This design was run with modified .lib files in place of the original ASAP7 PDK's. Gate delays, capacitances and power were changed (see the excerpt below), so these are not the results of the original ASAP7. The PDK's .lef, .gds and wire RC files are unchanged.

**src/rtl/eth_pkg.sv**
```systemverilog
// Shared constants and types for the Ethernet TX scheduler.
package eth_pkg;

  localparam int unsigned N_SRC   = 3;
  localparam int unsigned DATA_W  = 32;
  localparam int unsigned STALL_W = 16;
  localparam int unsigned IFG_W   = 8;

  // Source indices into the per-source vectors and the grant bits
  localparam int unsigned SRC_ARP  = 0;
  localparam int unsigned SRC_PING = 1;
  localparam int unsigned SRC_UDP  = 2;

  // Scheduler state encoding
  localparam logic [2:0] ST_IDLE  = 3'd0;
  localparam logic [2:0] ST_XFER  = 3'd1;
  localparam logic [2:0] ST_ABORT = 3'd2;
  localparam logic [2:0] ST_DONE  = 3'd3;
  localparam logic [2:0] ST_IFG   = 3'd4;

  // One beat of the TX stream
  typedef struct packed {
    logic [DATA_W-1:0] data;
    logic              sop;
    logic              eop;
    logic              vld;
  } tx_beat_t;

  // Fixed priority pick: lowest index wins (ARP > ping > UDP)
  function automatic logic [N_SRC-1:0] arb_pick(input logic [N_SRC-1:0] req);
    logic [N_SRC-1:0] pick;
    pick = '0;
    for (int i = 0; i < int'(N_SRC); i++) begin
      if (req[i] && (pick == '0)) pick[i] = 1'b1;
    end
    return pick;
  endfunction

endpackage

```
**src/rtl/eth_tx_sched.sv**
```systemverilog
// Arbitrates ARP / ping / UDP frame sources onto a single TX stream with
// inter-frame gap, stall timeout and per-source completion pulses.
module eth_tx_sched
  import eth_pkg::*;
#(
  parameter int unsigned IFG_CYCLES     = 3,
  parameter int unsigned TIMEOUT_CYCLES = 1024
) (
  input  logic                    clk,
  input  logic                    rst_n,
  input  logic                    i_arp_req_flag,
  output logic                    o_clear_arp_req,
  input  logic                    i_ping_req_flag,
  output logic                    o_clear_ping_req,
  input  logic                    i_udp_req,
  output logic                    o_udp_ack,
  output logic [N_SRC-1:0]        o_grant,
  input  logic [N_SRC*DATA_W-1:0] i_src_data,
  input  logic [N_SRC-1:0]        i_src_sop,
  input  logic [N_SRC-1:0]        i_src_eop,
  input  logic [N_SRC-1:0]        i_src_vld,
  output logic [N_SRC-1:0]        o_src_rdy,
  output logic [DATA_W-1:0]       o_tx_data,
  output logic                    o_tx_sop,
  output logic                    o_tx_eop,
  output logic                    o_tx_vld,
  input  logic                    i_tx_rdy,
  output logic                    o_busy,
  output logic                    o_timeout
);

  logic [2:0]         state_q, state_d;
  logic [N_SRC-1:0]   grant_q, grant_d;
  logic [STALL_W-1:0] stall_q, stall_d;
  logic [IFG_W-1:0]   ifg_q, ifg_d;
  logic [N_SRC-1:0]   done_q, done_d;
  logic               timeout_q, timeout_d;
  logic               busy_q, busy_d;
  logic [N_SRC-1:0]   req_c;
  tx_beat_t           sel_c;
  tx_beat_t           tx_c;

  assign req_c[SRC_ARP]  = i_arp_req_flag;
  assign req_c[SRC_PING] = i_ping_req_flag;
  assign req_c[SRC_UDP]  = i_udp_req;

  // Select the granted source's beat (grant is one-hot or zero)
  always_comb begin
    sel_c = '0;
    for (int i = 0; i < int'(N_SRC); i++) begin
      if (grant_q[i]) begin
        sel_c.data = sel_c.data | i_src_data[i*DATA_W +: DATA_W];
        sel_c.sop  = sel_c.sop  | i_src_sop[i];
        sel_c.eop  = sel_c.eop  | i_src_eop[i];
        sel_c.vld  = sel_c.vld  | i_src_vld[i];
      end
    end
  end

  // Next-state, counters, pulses and the combinational TX datapath
  always_comb begin
    state_d   = state_q;
    grant_d   = grant_q;
    stall_d   = stall_q;
    ifg_d     = ifg_q;
    done_d    = '0;
    timeout_d = 1'b0;
    tx_c      = '0;
    o_src_rdy = '0;
    case (state_q)
      ST_IDLE: begin
        stall_d = '0;
        ifg_d   = '0;
        grant_d = arb_pick(req_c);
        if (|req_c) state_d = ST_XFER;
      end
      ST_XFER: begin
        tx_c      = sel_c;
        o_src_rdy = grant_q & {N_SRC{i_tx_rdy}};
        if (sel_c.vld && i_tx_rdy) begin
          stall_d = '0;
          if (sel_c.eop) begin
            state_d = ST_DONE;
            done_d  = grant_q;
          end
        end else if (stall_q == STALL_W'(TIMEOUT_CYCLES - 2)) begin
          state_d = ST_ABORT;
        end else begin
          stall_d = stall_q + STALL_W'(1);
        end
      end
      ST_ABORT: begin
        // Terminate the frame at the MAC with an empty eop beat
        tx_c.vld = 1'b1;
        tx_c.eop = 1'b1;
        if (i_tx_rdy) begin
          timeout_d = 1'b1;
          done_d    = grant_q;
          state_d   = ST_DONE;
        end
      end
      ST_DONE: begin
        grant_d = '0;
        ifg_d   = '0;
        state_d = ST_IFG;
      end
      ST_IFG: begin
        if (ifg_q == IFG_W'(IFG_CYCLES - 1)) state_d = ST_IDLE;
        else                                 ifg_d   = ifg_q + IFG_W'(1);
      end
      default: begin
        state_d = ST_IDLE;
        grant_d = '0;
      end
    endcase
    busy_d = (state_d != ST_IDLE);
  end

  // State and registered outputs
  always_ff @(posedge clk or negedge rst_n) begin
    if (!rst_n) begin
      state_q   <= ST_IDLE;
      grant_q   <= '0;
      stall_q   <= '0;
      ifg_q     <= '0;
      done_q    <= '0;
      timeout_q <= 1'b0;
      busy_q    <= 1'b0;
    end else begin
      state_q   <= state_d;
      grant_q   <= grant_d;
      stall_q   <= stall_d;
      ifg_q     <= ifg_d;
      done_q    <= done_d;
      timeout_q <= timeout_d;
      busy_q    <= busy_d;
    end
  end

  assign o_grant          = grant_q;
  assign o_clear_arp_req  = done_q[SRC_ARP];
  assign o_clear_ping_req = done_q[SRC_PING];
  assign o_udp_ack        = done_q[SRC_UDP];
  assign o_timeout        = timeout_q;
  assign o_busy           = busy_q;
  assign o_tx_data        = tx_c.data;
  assign o_tx_sop         = tx_c.sop;
  assign o_tx_eop         = tx_c.eop;
  assign o_tx_vld         = tx_c.vld;

endmodule
```
**config.mk**
```make
export PLATFORM = asap7
export DESIGN_NAME = eth_tx_sched
export DESIGN_NICKNAME = d
export VERILOG_FILES = /design/src/rtl/eth_pkg.sv /design/src/rtl/eth_tx_sched.sv
export SDC_FILE = /design/constraint.sdc
export NUM_CORES = 1
export LEC_CHECK = 0
export ABC_AREA = 0
export BUFFER_PORTS_ARGS = -buffer_cell BUFx2_ASAP7_75t_R
export CAP_MARGIN = 20
export CELL_PAD_IN_SITES_DETAIL_PLACEMENT = 0
export CELL_PAD_IN_SITES_GLOBAL_PLACEMENT = 1
export CORE_MARGIN = 0.75
export CORE_UTILIZATION = 30
export CORNER = TC
export CTS_BUF_LIST = BUFx8_ASAP7_75t_R
export CTS_CLUSTER_DIAMETER = 5
export CTS_CLUSTER_SIZE = 10
export DETAILED_ROUTE_END_ITERATION = 10
export GPL_TIMING_DRIVEN = 1
export PLACE_DENSITY = 0.72
export SYNTH_ARGS = -nofsm -noshare
export SYNTH_HDL_FRONTEND = slang
export SYNTH_SLANG_ARGS = --single-unit
export TC_NLDM_LIB_FILES = /design/modified/asap7sc7p5t_AO_RVT_TT_nldm_211120.lib /design/modified/asap7sc7p5t_INVBUF_RVT_TT_nldm_220122.lib /design/modified/asap7sc7p5t_OA_RVT_TT_nldm_211120.lib /design/modified/asap7sc7p5t_SIMPLE_RVT_TT_nldm_211120.lib /design/modified/asap7sc7p5t_SEQ_RVT_TT_nldm_220123.lib
```
**constraint.sdc**
```tcl
# times in ps, capacitances in fF
create_clock -name clk -period 338 [get_ports clk]
set_input_delay 50.7 -clock clk [delete_from_list [all_inputs] [get_ports clk]]
set_output_delay 50.7 -clock clk [all_outputs]
set_load 3 [all_outputs]
```
**asap7_excerpts/config.mk**
```make
# Some lines of asap7/config.mk
# A value set with ?= is a default, which the design's own settings replace.
export DONT_USE_CELLS          = *x1p*_ASAP7* *xp*_ASAP7*
export DONT_USE_CELLS          += SDF* ICG*
export PLACE_DENSITY ?= 0.60
export MIN_ROUTING_LAYER       ?= M2
export MIN_CLK_ROUTING_LAYER   ?= M4
export MAX_ROUTING_LAYER       ?= M7
```
**asap7_excerpts/tech.lef**
```lef
# Some lines of asap7/lef/asap7_tech_1x_201209.lef
LAYER M1
  TYPE ROUTING ;
  DIRECTION VERTICAL ;
  PITCH 0.036 ;
  WIDTH 0.018 ;
END M1
LAYER M2
  TYPE ROUTING ;
  DIRECTION HORIZONTAL ;
  WIDTH 0.018 ;
  PITCH 0.045 0.036 ;
END M2
LAYER M3
  TYPE ROUTING ;
  DIRECTION VERTICAL ;
  PITCH 0.036 ;
  WIDTH 0.018 ;
END M3
LAYER M4
  TYPE ROUTING ;
  DIRECTION HORIZONTAL ;
  PITCH 0.048 ;
  WIDTH 0.024 ;
END M4
LAYER M5
  TYPE ROUTING ;
  DIRECTION VERTICAL ;
  PITCH 0.048 ;
  WIDTH 0.024 ;
END M5
LAYER M6
  TYPE ROUTING ;
  DIRECTION HORIZONTAL ;
  PITCH 0.064 ;
  WIDTH 0.032 ;
END M6
LAYER M7
  TYPE ROUTING ;
  DIRECTION VERTICAL ;
  PITCH 0.064 ;
  WIDTH 0.032 ;
  TYPE ROUTING ;
  DIRECTION VERTICAL ;
END M7
# Some lines of asap7/lef/asap7sc7p5t_28_R_1x_220121a.lef
SITE asap7sc7p5t
  CLASS CORE ;
  SIZE 0.054 BY 0.270 ;
END asap7sc7p5t
```
**asap7_excerpts/setRC.tcl**
```tcl
# Some lines of asap7/setRC.tcl
# Resistance in kohm and capacitance in fF, per um of wire. Final timing uses extracted values instead.
set_layer_rc -layer M2 -resistance 4.62311E-02 -capacitance 1.84542E-01
set_layer_rc -layer M3 -resistance 3.63251E-02 -capacitance 1.53955E-01
set_layer_rc -layer M4 -resistance 2.03083E-02 -capacitance 1.89434E-01
set_layer_rc -layer M5 -resistance 1.93005E-02 -capacitance 1.71593E-01
set_layer_rc -layer M6 -resistance 1.18619E-02 -capacitance 1.76146E-01
set_layer_rc -layer M7 -resistance 1.25311E-02 -capacitance 1.47030E-01
set_wire_rc -signal -resistance 3.23151E-02 -capacitance 1.73323E-01
set_wire_rc -clock -resistance 5.13971E-02 -capacitance 1.44549E-01
```
**asap7_excerpts/modified/cells.lib**
```liberty
/* Modified .lib (not the original ASAP7 values) */
/* An excerpt, not the whole library; the values are the modified ones that the flow read. Cells:
   for some kinds of gate, the type with the most instances after synthesis (run 1). Some cells of
   the worst setup path after synthesis (run 1) are included. Delay tables are given for some arcs
   of that path, cut to the rows and columns near its slews and loads. Of an arc's conditions, only
   those that set its delay on the path are kept. Further tables are examples, with their first few
   index points only. Units and nominal conditions, the same in each file, are given once. Other
   cells, attributes and tables are omitted. */
/* /design/modified/asap7sc7p5t_AO_RVT_TT_nldm_211120.lib (modified) */
library (asap7sc7p5t_AO_RVT_TT_nldm_211120) {
  delay_model : table_lookup;
  capacitive_load_unit (1,ff);
  leakage_power_unit : "1pW";
  time_unit : "1ps";
  voltage_unit : "1V";
  input_threshold_pct_fall : 50;
  input_threshold_pct_rise : 50;
  nom_voltage : 0.7;
  output_threshold_pct_fall : 50;
  output_threshold_pct_rise : 50;
  slew_lower_threshold_pct_fall : 10;
  slew_lower_threshold_pct_rise : 10;
  slew_upper_threshold_pct_fall : 90;
  slew_upper_threshold_pct_rise : 90;
  lu_table_template (delay_template_7x7_x1) {
    variable_1 : input_net_transition;
    variable_2 : total_output_net_capacitance;
  }
  power_lut_template (power_template_7x7_x1) {
    variable_1 : input_transition_time;
    variable_2 : total_output_net_capacitance;
  }
  cell (AO211x2_ASAP7_75t_R) {
    area : 0.23328;
    pin (Y) {
      direction : output;
      function : "(A1 * A2) + (B) + (C)";
      timing () {
        related_pin : "B";
        timing_sense : positive_unate;
        timing_type : combinational;
        when : "(A1 * !A2 * !C)";
        cell_fall (delay_template_7x7_x1) {
          index_1 ("20, 40, 80");
          index_2 ("1.44, 2.88, 5.76");
          values ( \
            "24.6968, 27.8069, 32.974", \
            "28.607, 31.7785, 37.0476", \
            "34.0569, 37.3581, 42.7319" \
          );
        }
      }
    }
    pin (A1) {
      direction : input;
      capacitance : 0.913699;
    }
    pin (A2) {
      direction : input;
      capacitance : 0.860914;
    }
    pin (B) {
      direction : input;
      capacitance : 0.828335;
    }
    pin (C) {
      direction : input;
      capacitance : 0.868468;
    }
  }
  cell (AO222x2_ASAP7_75t_R) {
    area : 0.17496;
    leakage_power () {
      value : 145.62;
    }
    pin (Y) {
      direction : output;
      function : "(A1 * A2) + (B1 * B2) + (C1 * C2)";
      internal_power () {
        related_pin : "C2";
        when : "(!A1 * !A2 * !B1 * !B2 * C1)";
        rise_power (power_template_7x7_x1) {
          index_1 ("5, 10, 20");
          index_2 ("1.44, 2.88, 5.76");
          values ( \
            "0.134607, 0.14043, 0.147074", \
            "0.132933, 0.138486, 0.145009", \
            "0.126254, 0.130258, 0.135558" \
          );
        }
      }
    }
    pin (A1) {
      direction : input;
      capacitance : 0.553439;
    }
    pin (A2) {
      direction : input;
      capacitance : 0.519813;
    }
    pin (B1) {
      direction : input;
      capacitance : 0.549842;
    }
    pin (B2) {
      direction : input;
      capacitance : 0.504036;
    }
    pin (C1) {
      direction : input;
      capacitance : 0.595035;
    }
    pin (C2) {
      direction : input;
      capacitance : 0.551245;
    }
  }
}
/* /design/modified/asap7sc7p5t_INVBUF_RVT_TT_nldm_220122.lib (modified) */
library (asap7sc7p5t_INVBUF_RVT_TT_nldm_211120) {
  lu_table_template (delay_template_7x7_x1) {
    variable_1 : input_net_transition;
    variable_2 : total_output_net_capacitance;
  }
  cell (BUFx2_ASAP7_75t_R) {
    area : 0.0729;
    leakage_power () {
      value : 121.419;
    }
    pin (Y) {
      direction : output;
      function : "A";
    }
    pin (A) {
      direction : input;
      capacitance : 0.400709;
    }
  }
  cell (BUFx6f_ASAP7_75t_R) {
    area : 0.1458;
    pin (Y) {
      direction : output;
      function : "A";
      timing () {
        related_pin : "A";
        timing_sense : positive_unate;
        timing_type : combinational;
        cell_fall (delay_template_7x7_x1) {
          index_1 ("10, 20, 40");
          index_2 ("2.88, 5.76, 11.52");
          values ( \
            "16.9784, 19.1388, 22.7555", \
            "20.41, 22.5397, 26.1568", \
            "26.1828, 28.4182, 32.161" \
          );
        }
      }
    }
    pin (A) {
      direction : input;
      capacitance : 0.902153;
    }
  }
  cell (INVx1_ASAP7_75t_R) {
    area : 0.04374;
    leakage_power () {
      value : 41.4386;
    }
    pin (Y) {
      direction : output;
      function : "!A";
      timing () {
        related_pin : "A";
        timing_sense : negative_unate;
        timing_type : combinational;
        cell_rise (delay_template_7x7_x1) {
          index_1 ("5, 10");
          index_2 ("0.72, 1.44");
          values ( \
            "5.45665, 7.77459", \
            "6.87249, 9.17656" \
          );
        }
      }
    }
    pin (A) {
      direction : input;
      capacitance : 0.613729;
    }
  }
}
/* /design/modified/asap7sc7p5t_OA_RVT_TT_nldm_211120.lib (modified) */
library (asap7sc7p5t_OA_RVT_TT_nldm_211120) {
  lu_table_template (delay_template_7x7_x1) {
    variable_1 : input_net_transition;
    variable_2 : total_output_net_capacitance;
  }
  cell (OA221x2_ASAP7_75t_R) {
    area : 0.23328;
    pin (Y) {
      direction : output;
      function : "(A1 * B1 * C) + (A1 * B2 * C) + (A2 * B1 * C) + (A2 * B2 * C)";
      timing () {
        related_pin : "A2";
        timing_sense : positive_unate;
        timing_type : combinational;
        when : "(!A1 * B1 * B2 * C)";
        cell_fall (delay_template_7x7_x1) {
          index_1 ("5, 10, 20");
          index_2 ("1.44, 2.88, 5.76");
          values ( \
            "42.3037, 46.8348, 54.0794", \
            "43.792, 48.3188, 55.5553", \
            "47.0567, 51.5852, 58.8281" \
          );
        }
      }
    }
    pin (A1) {
      direction : input;
      capacitance : 0.675522;
    }
    pin (A2) {
      direction : input;
      capacitance : 0.723923;
    }
    pin (B1) {
      direction : input;
      capacitance : 0.661123;
    }
    pin (B2) {
      direction : input;
      capacitance : 0.711793;
    }
    pin (C) {
      direction : input;
      capacitance : 0.700537;
    }
  }
  cell (OAI22x1_ASAP7_75t_R) {
    area : 0.1458;
    leakage_power () {
      value : 172.425;
    }
    pin (Y) {
      direction : output;
      function : "(!A1 * !A2) + (!B1 * !B2)";
      timing () {
        related_pin : "A2";
        timing_sense : negative_unate;
        timing_type : combinational;
        when : "(!A1 * B1 * !B2)";
        cell_rise (delay_template_7x7_x1) {
          index_1 ("10, 20, 40");
          index_2 ("0.72, 1.44");
          values ( \
            "13.5382, 17.0486", \
            "17.0334, 20.6903", \
            "21.8545, 26.8224" \
          );
        }
      }
    }
    pin (A1) {
      direction : input;
      capacitance : 0.834811;
    }
    pin (A2) {
      direction : input;
      capacitance : 0.942396;
    }
    pin (B1) {
      direction : input;
      capacitance : 0.763423;
    }
    pin (B2) {
      direction : input;
      capacitance : 0.874996;
    }
  }
}
/* /design/modified/asap7sc7p5t_SIMPLE_RVT_TT_nldm_211120.lib (modified) */
library (asap7sc7p5t_SIMPLE_RVT_TT_nldm_211120) {
  lu_table_template (delay_template_7x7_x1) {
    variable_1 : input_net_transition;
    variable_2 : total_output_net_capacitance;
  }
  power_lut_template (power_template_7x7_x1) {
    variable_1 : input_transition_time;
    variable_2 : total_output_net_capacitance;
  }
  cell (AND2x2_ASAP7_75t_R) {
    area : 0.08748;
    leakage_power () {
      value : 187.233;
    }
    pin (Y) {
      direction : output;
      function : "(A * B)";
      timing () {
        related_pin : "A";
        timing_sense : positive_unate;
        timing_type : combinational;
        cell_rise (delay_template_7x7_x1) {
          index_1 ("5, 10");
          index_2 ("1.44, 2.88, 5.76");
          values ( \
            "14.52, 17.1975, 21.8493", \
            "15.4251, 18.0945, 22.7643" \
          );
        }
      }
      internal_power () {
        related_pin : "B";
        rise_power (power_template_7x7_x1) {
          index_1 ("5, 10");
          index_2 ("1.44, 2.88, 5.76");
          values ( \
            "0.103307, 0.107984, 0.112773", \
            "0.101312, 0.105937, 0.110836" \
          );
        }
      }
    }
    pin (A) {
      direction : input;
      capacitance : 0.362494;
    }
    pin (B) {
      direction : input;
      capacitance : 0.394741;
    }
  }
  cell (NAND2x1_ASAP7_75t_R) {
    area : 0.08748;
    leakage_power () {
      value : 62.9525;
    }
    pin (Y) {
      direction : output;
      function : "(!A) + (!B)";
      timing () {
        related_pin : "A";
        timing_sense : negative_unate;
        timing_type : combinational;
        cell_rise (delay_template_7x7_x1) {
          index_1 ("5, 10, 20");
          index_2 ("0.72, 1.44");
          values ( \
            "7.1602, 9.2055", \
            "8.34382, 10.4563", \
            "10.868, 12.9406" \
          );
        }
      }
    }
    pin (A) {
      direction : input;
      capacitance : 0.821852;
    }
    pin (B) {
      direction : input;
      capacitance : 0.821975;
    }
  }
  cell (NOR2x1_ASAP7_75t_R) {
    area : 0.08748;
    leakage_power () {
      value : 70.574;
    }
    pin (Y) {
      direction : output;
      function : "(!A * !B)";
      timing () {
        related_pin : "A";
        timing_sense : negative_unate;
        timing_type : combinational;
        cell_rise (delay_template_7x7_x1) {
          index_1 ("5, 10");
          index_2 ("0.72, 1.44, 2.88");
          values ( \
            "10.3507, 13.4797, 19.6439", \
            "12.0276, 15.1813, 21.3775" \
          );
        }
      }
    }
    pin (A) {
      direction : input;
      capacitance : 0.931265;
    }
    pin (B) {
      direction : input;
      capacitance : 0.945977;
    }
  }
  cell (OR3x1_ASAP7_75t_R) {
    area : 0.08748;
    leakage_power () {
      value : 98.7865;
    }
    pin (Y) {
      direction : output;
      function : "(A) + (B) + (C)";
    }
    pin (A) {
      direction : input;
      capacitance : 0.425886;
    }
    pin (B) {
      direction : input;
      capacitance : 0.398205;
    }
    pin (C) {
      direction : input;
      capacitance : 0.398411;
    }
  }
  cell (OR5x1_ASAP7_75t_R) {
    area : 0.11664;
    pin (Y) {
      direction : output;
      function : "(A) + (B) + (C) + (D) + (E)";
      timing () {
        related_pin : "E";
        timing_sense : positive_unate;
        timing_type : combinational;
        cell_fall (delay_template_7x7_x1) {
          index_1 ("10, 20, 40");
          index_2 ("0.72, 1.44, 2.88");
          values ( \
            "51.1831, 56.1561, 64.1706", \
            "53.2563, 58.235, 66.2429", \
            "56.8099, 61.8037, 69.8003" \
          );
        }
      }
    }
    pin (A) {
      direction : input;
      capacitance : 0.371996;
    }
    pin (B) {
      direction : input;
      capacitance : 0.33816;
    }
    pin (C) {
      direction : input;
      capacitance : 0.336964;
    }
    pin (D) {
      direction : input;
      capacitance : 0.337418;
    }
    pin (E) {
      direction : input;
      capacitance : 0.36428;
    }
  }
  cell (TIEHIx1_ASAP7_75t_R) {
    area : 0.04374;
    leakage_power () {
      value : 0.797918;
    }
    pin (H) {
      direction : output;
      function : "1";
    }
  }
  cell (XOR2x2_ASAP7_75t_R) {
    area : 0.16038;
    leakage_power () {
      value : 311.084;
    }
    pin (Y) {
      direction : output;
      function : "(A * !B) + (!A * B)";
      timing () {
        related_pin : "A";
        timing_sense : positive_unate;
        timing_type : combinational;
        when : "!B";
        cell_rise (delay_template_7x7_x1) {
          index_1 ("5, 10");
          index_2 ("1.44, 2.88");
          values ( \
            "18.8138, 22.0046", \
            "19.7991, 22.9876" \
          );
        }
      }
    }
    pin (A) {
      direction : input;
      capacitance : 0.663003;
    }
    pin (B) {
      direction : input;
      capacitance : 0.699862;
    }
  }
}
/* /design/modified/asap7sc7p5t_SEQ_RVT_TT_nldm_220123.lib (modified) */
library (asap7sc7p5t_SEQ_RVT_TT_nldm_220123) {
  lu_table_template (delay_template_7x7) {
    variable_1 : input_net_transition;
    variable_2 : total_output_net_capacitance;
  }
  power_lut_template (passive_power_template_7x1) {
    variable_1 : input_transition_time;
  }
  cell (DFFASRHQNx1_ASAP7_75t_R) {
    area : 0.37908;
    leakage_power () {
      value : 285.669;
    }
    pin (QN) {
      direction : output;
      function : "IQN";
      timing () {
        related_pin : "CLK";
        timing_sense : non_unate;
        timing_type : rising_edge;
        cell_fall (delay_template_7x7) {
          index_1 ("5, 10");
          index_2 ("0.72, 1.44");
          values ( \
            "39.2372, 43.5998", \
            "40.5208, 44.8934" \
          );
        }
      }
    }
    pin (CLK) {
      direction : input;
      capacitance : 0.328658;
      internal_power () {
        when : "(!D * !RESETN * !SETN * !QN)";
        rise_power (passive_power_template_7x1) {
          index_1 ("5, 10");
          values ( \
            "0.19492, 0.192799" \
          );
        }
      }
    }
    pin (D) {
      direction : input;
      capacitance : 0.398792;
    }
    pin (RESETN) {
      direction : input;
      capacitance : 0.525251;
    }
    pin (SETN) {
      direction : input;
      capacitance : 0.766409;
    }
    ff (IQN,IQNN) {
      clear : "!SETN";
      clocked_on : "CLK";
      next_state : "!D";
      preset : "!RESETN";
    }
  }
}
```
(results with the modified .lib)
# The excerpt's cells in the synthesized netlist (run 1)
[synth_cells_by_type]
columns = ["lib_cell", "n", "area_um2"]
rows = [
  ["AND2x2", 42, 3.674],
  ["DFFASRHQNx1", 35, 13.268],
  ["AO222x2", 35, 6.124],
  ["BUFx2", 35, 2.552],
  ["INVx1", 29, 1.268],
  ["NAND2x1", 18, 1.575],
  ["OAI22x1", 12, 1.750],
  ["OA221x2", 11, 2.566],
  ["NOR2x1", 9, 0.787],
  ["OR3x1", 9, 0.787],
  ["OR5x1", 4, 0.467],
  ["XOR2x2", 3, 0.481],
  ["AO211x2", 2, 0.467],
  ["BUFx6f", 2, 0.292],
  ["TIEHIx1", 1, 0.044],
  ["other types (20)", 56, 6.503],
  ["all cells", 303, 42.603],
]

# Slew, load and delay along the worst setup path after synthesis (run 1)
# OpenSTA, ideal clock, no wires.
[synth_path_start]
kind = "register to register"
launch_clk_at_ps = 0.0
[synth_arcs]
columns = ["lib_cell", "pins", "edge_in_out", "input_transition_ps", "load_cap_fF", "cell_delay_ps"]
rows = [
  ["DFFASRHQNx1", "CLK->QN", "rise->fall", 0.0, 0.90, 39.1],
  ["BUFx6f", "A->Y", "fall->fall", 17.1, 4.21, 20.4],
  ["OR4x1", "A->Y", "fall->fall", 9.2, 2.85, 47.3],
  ["OR5x1", "E->Y", "fall->fall", 31.5, 1.22, 58.7],
  ["AO211x2", "B->Y", "fall->fall", 21.9, 3.78, 29.8],
  ["BUFx6f", "A->Y", "fall->fall", 16.7, 6.97, 22.2],
  ["OA221x2", "A2->Y", "fall->fall", 12.2, 0.94, 42.9],
  ["OAI22x1", "A2->Y", "fall->rise", 14.0, 0.40, 13.3],
]
[synth_capture]
t_arrival_ps = 273.7
required_ps = 317.1
slack_ps = 43.4

(results with the modified .lib)
==> metrics.md, run 1 <==
| Metric | Value |
|---|---|
| Final core utilization | between 40% and 50% |
| P_int | around 0.00036 W |
| RSZ-0062 raised after global routing | no |
| Reg-to-reg setup timing slack | between 20 and 25 ps |
| Critical Path AT | between 300 and 400 ps |
| CP Max Fanout | 14 |
| Area of the multi-input gates | approximately 25 µm² |
| Tcrit/Tclk final | between 90% and 100% |
| Bufs on Longest Clock Path | 2 |
| Clock share of power | a little under an eighth |
| Area leader, netlist | DFFASRHQNx1 |
| Crit Path Class | reg -> reg |
| Placeable Area | approximately 140 µm² |
| Synth top area share | 31.1% |
| Setup TNS | 0 ps |
| Status | complete, no violations |
| First-pass GRT wire length | ~1800 µm |
| Slew headroom | between 50 and 60% |
| Worst-path clk slew | approximately 12 ps |
| Cell-by-cell trace of the critical path | OR4x1 -> OR5x1 -> AO211x2 -> OAI21x1 -> OA31x2 |
| Max Fclk | 3180 MHz |
| Worst skew pair latency | about 43 ps |
| Crit start category | flop |
| 1st-pass router iterations | 4 |
| # DRC | 0 |
| Worst min path class | in -> async |
| Fill cells | ~660 |
| Root buffer cell | BUFx8 |
| Hold_buf cts | 0 |
| Post-route ant nets | 0 |
| Ys Warns | 1 |
| Most frequent cells after synthesis | 42 x AND2x2, 35 x AO222x2, 35 x BUFx2, 35 x DFFASRHQNx1, 29 x INVx1 |
| Area grow syn2layout | 34.0% |
| Switching Fraction | about 50% |
| Mean Syn Cell Area | between 0.1 and 0.15 µm² |
| Die X | between 10 and 15 µm |
| Total Routed Length | between 1000 and 1500 µm |
| PwrDens | 12,600 mW/mm² |
| Initial Utilization | a little under a third |
| Port bufs | between 150 and 200 |
| CTS H-tree lvls | 2 |
| Vias in the first global route | roughly 3,400 |
| Worst r2r src | stall_q[5] |
| Avg WL per Cell | approximately 2.1 µm |
| Dpl hpwl | 912 µm |
| MaxCap Viol Count | 0 |
| Sequential area share after synthesis | between 30% and 40% |
| Seq cells post-synth | 35 |
| Async SR Flop Fraction | 100% |
| Largest net degree at the start of global routing | 38 |
| Flop pwr share | around 13% |
| Crit-path max cell delay | 62 ps |
| Synth cell types | 35 |
| GRT Total Usage | 7.61% |
| Die Y | 13.4 µm |
| Min cycle time layout | roughly 310 ps |
| Comb power frac | 75.0% |
| Ports | around 160 |
| TritonCTS Buffers | 5 |
| Least-Margin Pin Slew | between 100 and 150 ps |
| DR iter-0 viols | about 150 |
| Routed vias | between 3,000 and 4,000 |
| Row Count | 43 |
| CP max stage cell | OR5x1 |
| CTS tree | done |
| Layout cell share with drive strength beyond 1 | approximately 59% |
| Cells after Synth | just over 300 |
| DR vias/cell | between 6 and 7 |
| Switching Power | approximately 0.00036 W |
| GRT overflow | 0 |
| R2R depth | 5 |
| Clk sinks | 35 |
| VDD IR max | between 4000 and 5000 µV |
| Postcts setup bufs | 0 |
| Post-cts sizing count | 0 |
| GP Congestion | about 0.59 |
| Layout Skew | 1.76 ps |
| Fin nets | 580 |
| Primary FF master, synth | DFFASRHQNx1 |
| RR Endpoint | stall_q[14] |
| Synth area leaders | DFFASRHQNx1 31%, AO222x2 14%, AND2x2 8.6% |
| Die area | 180 µm² |
| Worst setup EP type | flop |
| Final setup fails | 0 |
| Antenna fix cells | 0 |
| P_leak | 43.7 nW |
| Total power | a little over 0.0007 W |
| Hold Fails Final Rpt | 0 |
| Critical path data required time | 367 ps |
| Top-count cell post-synth | AND2x2 |
| Cell Area, Synth | between 40 and 50 µm² |
| Register area | about 13 µm² |
| Max Slew Vio Count | 0 |
==> cell families after synthesis <==
group	after synthesis	share of synthesized area, %
xor+xnor	4	1.51
simple gates	107	22.9
buf+inv	67	9.86
other cells	1	0.103
flops	35	31.1
compound gates	89	34.5
==> critical path, delay by kind of cell, from the launching register on <==
family,cells,cell delay (ps)
AO/OA/AOI/OAI,3,124
flip-flops,1,55
AND/OR/NAND/NOR,2,120
==> how the worst max path moves through the flow <==
stage | from | end | slack [ps] | cells past startpoint
finish | stall_q[5] | stall_q[14] | 24 | 5
global route | stall_q[5] | stall_q[14] | 14 | 5
CTS | stall_q[5] | stall_q[14] | 24 | 5
detailed placement | stall_q[5] | stall_q[14] | 26 | 5
global placement | stall_q[5] | stall_q[14] | 31 | 5
floorplan | stall_q[4] | stall_q[2] | 43 | 7
==> power by group through the flow <==
stage                     clock [W]  sequential (W)  combinational [W]
final                     0.0000835       0.0000966           0.000542
after global placement            0       0.0000974           0.000543
after floorplan                   0       0.0000907           0.000429
after CTS                 0.0000862       0.0000962           0.000545
after global routing      0.0000893       0.0000978           0.000568
after detailed placement          0       0.0000976           0.000544
==> state kept, by name, summed over array words and instances (netlist names) <==
register / count
done_q: 3
ifg_q: 8
o_busy: 1
o_grant: 3
o_timeout: 1
stall_q: 16
state_q: 3
==> cell usage in the layout (no fill, tap or decap), types with 3 or more instances in the layout <==
cell / Yosys / layout
AO21x1: 6 / 6
XOR2x2: 3 / 3
OAI22x1: 12 / 12
AO32x1: 3 / 3
BUFx3: 1 / 4
OAI21x1: 7 / 7
OR3x1: 9 / 9
NAND2x1: 18 / 18
OR2x2: 3 / 3
AO222x2: 35 / 35
BUFx6f: 2 / 3
OA221x2: 11 / 11
AND2x2: 42 / 42
DFFASRHQNx1: 35 / 35
TIEHIx1: 1 / 35
BUFx8: 0 / 7
INVx1: 29 / 30
BUFx2: 35 / 156
OR4x1: 4 / 4
OA21x2: 3 / 3
NOR2x1: 9 / 9
OR5x1: 4 / 4
AND3x1: 12 / 12
==> stage by stage <==
stage                     worst slack (ps)  cell area (µm²)  std cells  hold WS [ps]
final                                 23.8             57.1        556          33.5
after global routing                  13.6             57.1        556          33.4
after CTS                             24.4             57.1        556          33.4
after detailed placement              25.9             55.8        548          48.9
after global placement                31.0             55.8        548          48.1
after floorplan                       43.4             44.1        337          34.8
==> layout make-up <==
class	instances	share of cell area [%]
clock buffers	7	2.15
repair buffers	163	21.3
flip-flops and latches	35	23.2
inverters	29	2.22
clock inverters	1	0.0766
tie cells	35	2.68
well taps	86	4.39
multi-input cells	200	43.9
==> routing by layer <==
| layer | global-route usage, % | routed length [µm] |
|---|---|---|
| M3 | 14.4 | 506 |
| M2 | 18.2 | 437 |
| M6 | 0 | 0 |
| M5 | 1.10 | 27 |
| M7 | 0 | 0 |
| M4 | 3.52 | 196 |
(Power assumes the default switching activity.)
==> run 2, diff against run 1 <==
- CAP_MARGIN: 20 -> 10
- CORE_UTILIZATION: 30 -> 38
- PLACE_DENSITY: 0.72 -> 0.87
- clock period: 338 -> 300 ps (I/O delays scaled with it)
(results with the modified .lib)
==> run 2 against run 1 <==
- count of clock-buffer cells in the layout shrank 2
- sequential share of layout area shrank 0.21 points
- maximum frequency grew 8.4%
- first-iteration DRC count shrank 28%
- die area shrank 19%
- global-route usage grew 1.7 points
- final area grew 0.92%
- register-to-register slack lost 14 ps
- clock power grew 6.0%
- core utilization grew 12 points
- combinational power grew 14%
- clock skew grew 0.67 ps
- critical endpoint is now stall_q[7]
==> metrics.md, run 2 (same netlist as run 1, synthesis figures left out) <==
| Metric | Value |
|---|---|
| Status | complete, no violations |
| Routed vias | 3,893 (+0.91%) |
| Die X | 12.1 µm (-9.9%) |
| WP buf/inv | 1 (+1) |
| Dpl hpwl | 904 µm (-0.96%) |
| Worst min path class | in -> async |
| Avg WL per Cell | 2.07 µm (-1.3%) |
| Vias in the first global route | 3,610 (+5.2%) |
| Commonest non-fill, non-tap cell in the layout | BUFx2 |
| DR vias/cell | 7.01 (+1.1%) |
| DR WL M3 | 506 µm (unchanged) |
| Ports | 157 (unchanged) |
| CP max stage cell | OR5x1 |
| Hold Fails Final Rpt | 0 (unchanged) |
| Layout Skew | 2.43 ps (+0.674 ps) |
| P_int | 0.000401 W (+11%) |
| Largest Register | stall_q |
| First-pass GRT wire length | 1790 µm (-0.44%) |
| 1st-pass router iterations | 4 (unchanged) |
| Antenna fix cells | 0 (unchanged) |
| Final setup fails | 0 (unchanged) |
| Die Y | 12.1 µm (-9.9%) |
| Min cycle time layout | 290 ps (-24.3 ps) |
| TritonCTS Buffers | 5 (unchanged) |
| Register area | 13.3 µm² (unchanged) |
| Total Routed Length | 1150 µm (-1.5%) |
| Cell-by-cell trace of the critical path | OR4x1 -> OR5x1 -> AO211x2 -> BUFx6f -> OA221x2 -> OAI22x1 |
| Worst-path clk slew | 13 ps (about the same) |
| CP Max Fanout | 7 (-7) |
| Crit-path max cell delay | 62 ps (about the same) |
| Die area | 146 µm² (-19%) |
| Crit start category | flop |
| Flop pwr share | 12.9% (-0.5 points) |
| VDD IR max | 6960 µV (+51%) |
| Fin nets | 589 (+1.6%) |
| Min Hold Slack | 25.8 ps (-7.67 ps) |
| R2R depth | 6 (+1) |
| Critical Path AT | 317 ps (-27 ps) |
| Most frequent cells in the layout | 156 x BUFx2, 42 x AND2x2, 35 x AO222x2, 35 x DFFASRHQNx1, 35 x TIEHIx1 |
| CP Depth | 6 (+1) |
| Post-route ant nets | 0 (unchanged) |
| Port bufs | 156 (unchanged) |
| Max Fclk | 3450 MHz (+8.4%) |
| M4 Routed Length | 144 µm (-27%) |
| GRT Total Usage | 9.35% (+1.7 points) |
| GP Congestion | 0.563 (-5.0%) |
| Worst setup EP type | flop |
| Root buffer cell | BUFx8 |
| Critical path's top delay family | simple AND/OR/NAND/NOR gates |
| GRT overflow | 0 (unchanged) |
| Max Slew Vio Count | 0 (unchanged) |
| Max reg flops | 16 (unchanged) |
| PwrDens | 14,100 mW/mm² (+11%) |
| Worst skew pair latency | 44 ps (about the same) |
| Placeable Area | 108 µm² (-22%) |
| Layout cell share with drive strength beyond 1 | 60.1% (+1.2 points) |
| Switching Power | 0.000411 W (+14%) |
| Crit Path Class | reg -> reg |
| Area after DPL | 56.1 µm² (+0.52%) |
| Area grow syn2layout | 35.2% |
| Area of the multi-input gates | 25.1 µm² (unchanged) |
| Post-route cell area | 57.6 µm² (+0.92%) |
| Comb power frac | 76.2% (+1.2 points) |
| Fill cells | 563 (-15%) |
| MaxCap Viol Count | 0 (unchanged) |
| Clk sinks | 35 (unchanged) |
| RSZ-0062 raised after global routing | no |
| Clock share of power | 10.9% (-0.7 points) |
| Row Count | 38 (-12%) |
| Tcrit/Tclk final | 96.6% (+3.7 points) |
| Bufs on Longest Clock Path | 2 (unchanged) |
| Largest net degree at the start of global routing | 38 (unchanged) |
| CTS tree | done |
| CTS H-tree lvls | 2 (unchanged) |
| Top Registers | stall_q x16, ifg_q x8 |
| Slew headroom | 58.5% (-1.4 points) |
| Switching Fraction | 50.6% (+0.80 points) |
| # DRC | 0 (unchanged) |
| P_leak | 45.5 nW (+4.2%) |
| Critical path data required time | 327 ps (-40 ps) |
| Hold_buf cts | 0 (unchanged) |
| Routed M2 length | 400 µm (-8.5%) |
| Initial Utilization | 39.4% (+8.5 points) |
| DR iter-0 viols | 111 (-28%) |
| Least-Margin Pin Slew | 133 ps (+4.51 ps) |
==> run 2: cell types whose count changed in the layout (fill, tap and decap cells not counted) <==
cell,change
BUFx6f,+3
INVx1,-2
INVx4,+1
INVx2,+1
INVx3,+2
BUFx8,-2
BUFx3,+6
==> run 2: timing repair <==
action | in CTS | in global routing
setup buffers | 3 | 0
pin swaps | 2 | 0
endpoints found under the setup margin | 2 | 1
resized for setup | 0 | 1
==> run 2: final cells by class <==
type / instances / area share [%]
multi-input cells: 200 / 43.5
flip-flops and latches: 35 / 23.0
repair buffers: 172 / 22.8
well taps: 76 / 3.85
tie cells: 35 / 2.66
inverters: 29 / 2.23
clock buffers: 5 / 1.52
clock inverters: 3 / 0.405
==> run 2: metrics by stage <==
step,setup slack (ps),total power (W),setup TNS (ps),std cells,utilization (%)
floorplan,5.40,0.000586,0,337,-
global placement,5.60,0.000721,0,544,51.9
detailed placement,-3.94,0.000725,-7.85,544,51.9
CTS,4.20,0.000815,0,555,53.3
global route,2.22,0.000848,0,555,53.3
finish,10.1,0.000812,0,555,53.3
==> run 2: power by group through the flow <==
stage	logic, W	registers (W)	clock network [W]
final	0.000618	0.000105	0.0000885
after floorplan	0.000484	0.000102	0
after CTS	0.000621	0.000104	0.0000900
after global routing	0.000647	0.000107	0.0000950
after detailed placement	0.000619	0.000106	0
after global placement	0.000616	0.000106	0
==> run 2: path summary, 6_finish.rpt <==
kind,slack (ps),end,startpoint
max,10,stall_q[7],stall_q[6]
max in group asynchronous,251,done_q[0],rst_n
max reg2reg,10,stall_q[7],stall_q[6]
min in group clk,27,o_grant[1],i_ping_req_flag
min,26,stall_q[6],rst_n
min reg2reg,49,done_q[2],o_grant[2]
==> run 2: layer usage <==
layer	up-vias	global-route usage (%)
M1	1456	-
M4	114	3.22
M5	2	4.00
M3	321	17.0
M2	2000	22.0
M6	0	0
M7	-	0
==> run 3, diff against run 2 <==
- CORE_UTILIZATION: 38 -> 40
- PLACE_DENSITY: 0.87 -> 0.9
- clock period: 300 -> 350 ps (I/O delays scaled with it)
(results with the modified .lib)
==> run 3 against run 2 <==
- cell count decreased by 1.3%
- critical path depth down 1
- core utilization up 0.17 points
- total power shrank 16%
- register-to-register slack improved by 16 ps
- clock skew increased by 0.10 ps
- first-iteration DRC count down 26%
- clock power is 16% lower
- final area fell by 1.7%
- die area decreased by 4.4%
==> metrics.md, run 3 (same netlist as run 1, synthesis figures left out) <==
| Metric | Value |
|---|---|
| DR WL M3 | 509 µm (+0.59%) |
| Postcts setup bufs | 0 (-3) |
| Routed M2 length | 380 µm (-5.0%) |
| Top Registers | stall_q x16, ifg_q x8 |
| Die area | 140 µm² (-4.4%) |
| Hold_buf cts | 0 (unchanged) |
| Largest Register | stall_q |
| Switching Power | 0.000348 W (-15%) |
| Max reg flops | 16 (unchanged) |
| # DRC | 0 (unchanged) |
| DR vias/cell | 7.08 (+0.94%) |
| Status | complete, no violations |
| Antenna fix cells | 0 (unchanged) |
| Initial Utilization | 40.3% (+0.83 points) |
| 1st-pass router iterations | 3 (-1) |
| Post-route ant nets | 0 (unchanged) |
| Layout Skew | 2.54 ps (+0.103 ps) |
| Placeable Area | 106 µm² (-2.1%) |
| Post-cts sizing count | 0 (unchanged) |
| PwrDens | 12,100 mW/mm² (-14%) |
| Die Y | 11.8 µm (-2.2%) |
| DR iter-0 viols | 82 (-26%) |
| Hold Fails Final Rpt | 0 (unchanged) |
| Setup TNS | 0 ps (unchanged) |
| Clk sinks | 35 (unchanged) |
| Fin nets | 582 (-1.2%) |
| Dpl hpwl | 866 µm (-4.2%) |
| Vias in the first global route | 3,563 (-1.3%) |
| Die X | 11.8 µm (-2.2%) |
| Slew headroom | 61.4% (+2.9 points) |
| Crit start category | flop |
| Most frequent cells in the layout | 156 x BUFx2, 42 x AND2x2, 35 x AO222x2, 35 x DFFASRHQNx1, 35 x TIEHIx1 |
| Crit Path Class | reg -> reg |
| Worst min path class | in -> async |
| Area of the multi-input gates | 25.1 µm² (unchanged) |
| Port bufs | 156 (unchanged) |
| Max layer used | M5 |
| Ports | 157 (unchanged) |
| Avg WL per Cell | 2.04 µm (-1.5%) |
| Area grow syn2layout | 32.9% |
| Total power | 0.000686 W (-16%) |
| Worst setup EP type | flop |
| Clock share of power | 10.8% (about the same) |
| Largest net degree at the start of global routing | 43 (+13%) |
| Commonest non-fill, non-tap cell in the layout | BUFx2 |
| Cell-by-cell trace of the critical path | AND2x2 -> AND2x2 -> OAI21x1 -> OA221x2 -> OAI22x1 |
| Final core utilization | 53.5% (+0.17 points) |
| Fill cells | 556 (-1.2%) |
| Max Fclk | 3090 MHz (-10%) |
| M4 Routed Length | 157 µm (+9.0%) |
| Fin worst setup slack | 26.3 ps (+16.3 ps) |
| Worst skew pair latency | 44 ps (about the same) |
| Critical path's top delay family | compound AO/OA/AOI/OAI gates |
| VDD IR max | 5670 µV (-19%) |
| GRT Total Usage | 9.33% (-0.015 points) |
| MaxCap Viol Count | 0 (unchanged) |
| Least-Margin Pin Slew | 123 ps (-9.29 ps) |
| Register area | 13.3 µm² (unchanged) |
| Post-Place Worst Slack | 33.3 ps (+37.3 ps) |
| Routed vias | 3,880 (-0.33%) |
| Critical path data required time | 376 ps (+49 ps) |
| WP buf/inv | 0 (-1) |
| Min cycle time layout | 324 ps (+33.7 ps) |
| CTS tree | done |
| P_int | 0.000337 W (-16%) |
| Reg-to-reg setup timing slack | 26 ps (+16 ps) |
| Critical Path AT | 349 ps (+33 ps) |
| Max Slew Vio Count | 0 (unchanged) |
| Root buffer cell | BUFx8 |
| Flop pwr share | 13.4% (+0.5 points) |
| CP max stage cell | OAI21x1 |
| Row Count | 38 (unchanged) |
| GRT overflow | 0 (unchanged) |
| Bufs on Longest Clock Path | 2 (unchanged) |
| CTS H-tree lvls | 2 (unchanged) |
| Worst path most repeated cell | AND2x2 |
| Layout cell share with drive strength beyond 1 | 59.3% (-0.80 points) |
| Tcrit/Tclk final | 92.5% (-4.2 points) |
| TritonCTS Buffers | 5 (unchanged) |
| Switching Fraction | 50.8% (+0.17 points) |
| Total Routed Length | 1120 µm (-2.8%) |
| GP Congestion | 0.552 (-1.9%) |
| Final setup fails | 0 (unchanged) |
| RSZ-0062 raised after global routing | no |
| Worst-path clk slew | 13 ps (about the same) |
| CP Max Fanout | 42 (+35) |
| P_leak | 43.3 nW (-5.0%) |
| Comb power frac | 75.8% (-0.4 points) |
| First-pass GRT wire length | 1680 µm (-6.1%) |
| Crit-path max cell delay | 74 ps (+12 ps) |
==> run 3: cell type report <==
type                       instances  share of cell area [%]
multi-input combinational        200                    44.3
sequential                        35                    23.4
timing repair buffer             165                    21.5
tap                               76                    3.91
tie                               35                    2.70
inverter                          29                    2.24
clock buffer                       5                    1.55
clock inverter                     3                   0.361
==> run 3: layer usage <==
| layer | vias to the layer above | global-route usage (%) |
|---|---|---|
| M3 | 301 | 18.4 |
| M1 | 1442 | - |
| M7 | - | 0 |
| M5 | 0 | 2.96 |
| M6 | 0 | 0 |
| M4 | 80 | 3.14 |
| M2 | 2057 | 21.3 |
==> run 3: worst paths after layout <==
| check | startpoint | to | depth (start not counted) |
|---|---|---|---|
| max in group asynchronous | rst_n | done_q[2] | 1 |
| worst min-delay path | rst_n | stall_q[6] | 1 |
| min in group clk | i_ping_req_flag | o_grant[1] | 2 |
| worst max register to register | state_q[2] | stall_q[7] | 5 |
| worst min register to register | stall_q[7] | stall_q[7] | 1 |
| worst max-delay path | state_q[2] | stall_q[7] | 5 |
==> run 3: worst reg2reg max path: cells and delay by family, from the launching register on <==
family             cells  stage delay, ps
AOI/OAI and AO/OA      3             156
and+or+nand+nor        2              93
DFF                    1              57
==> run 3: through the flow <==
step | hold WS (ps) | area, µm² | instances
2_1_floorplan | 36.6 | 44.1 | 337
3_3_place_gp | 48.0 | 55.5 | 540
3_5_place_dp | 49.1 | 55.5 | 540
4_1_cts | 33.5 | 56.6 | 548
5_1_grt | 33.0 | 56.6 | 548
6_report | 33.6 | 56.6 | 548
==> run 3: power groups by stage <==
stage                     clock network, W  registers (W)  logic, W
after floorplan                          0      0.0000876  0.000414
after global placement                   0      0.0000927  0.000518
after detailed placement                 0      0.0000930  0.000521
after CTS                        0.0000751      0.0000917  0.000522
after global routing             0.0000798      0.0000932  0.000544
final                            0.0000742      0.0000918  0.000520
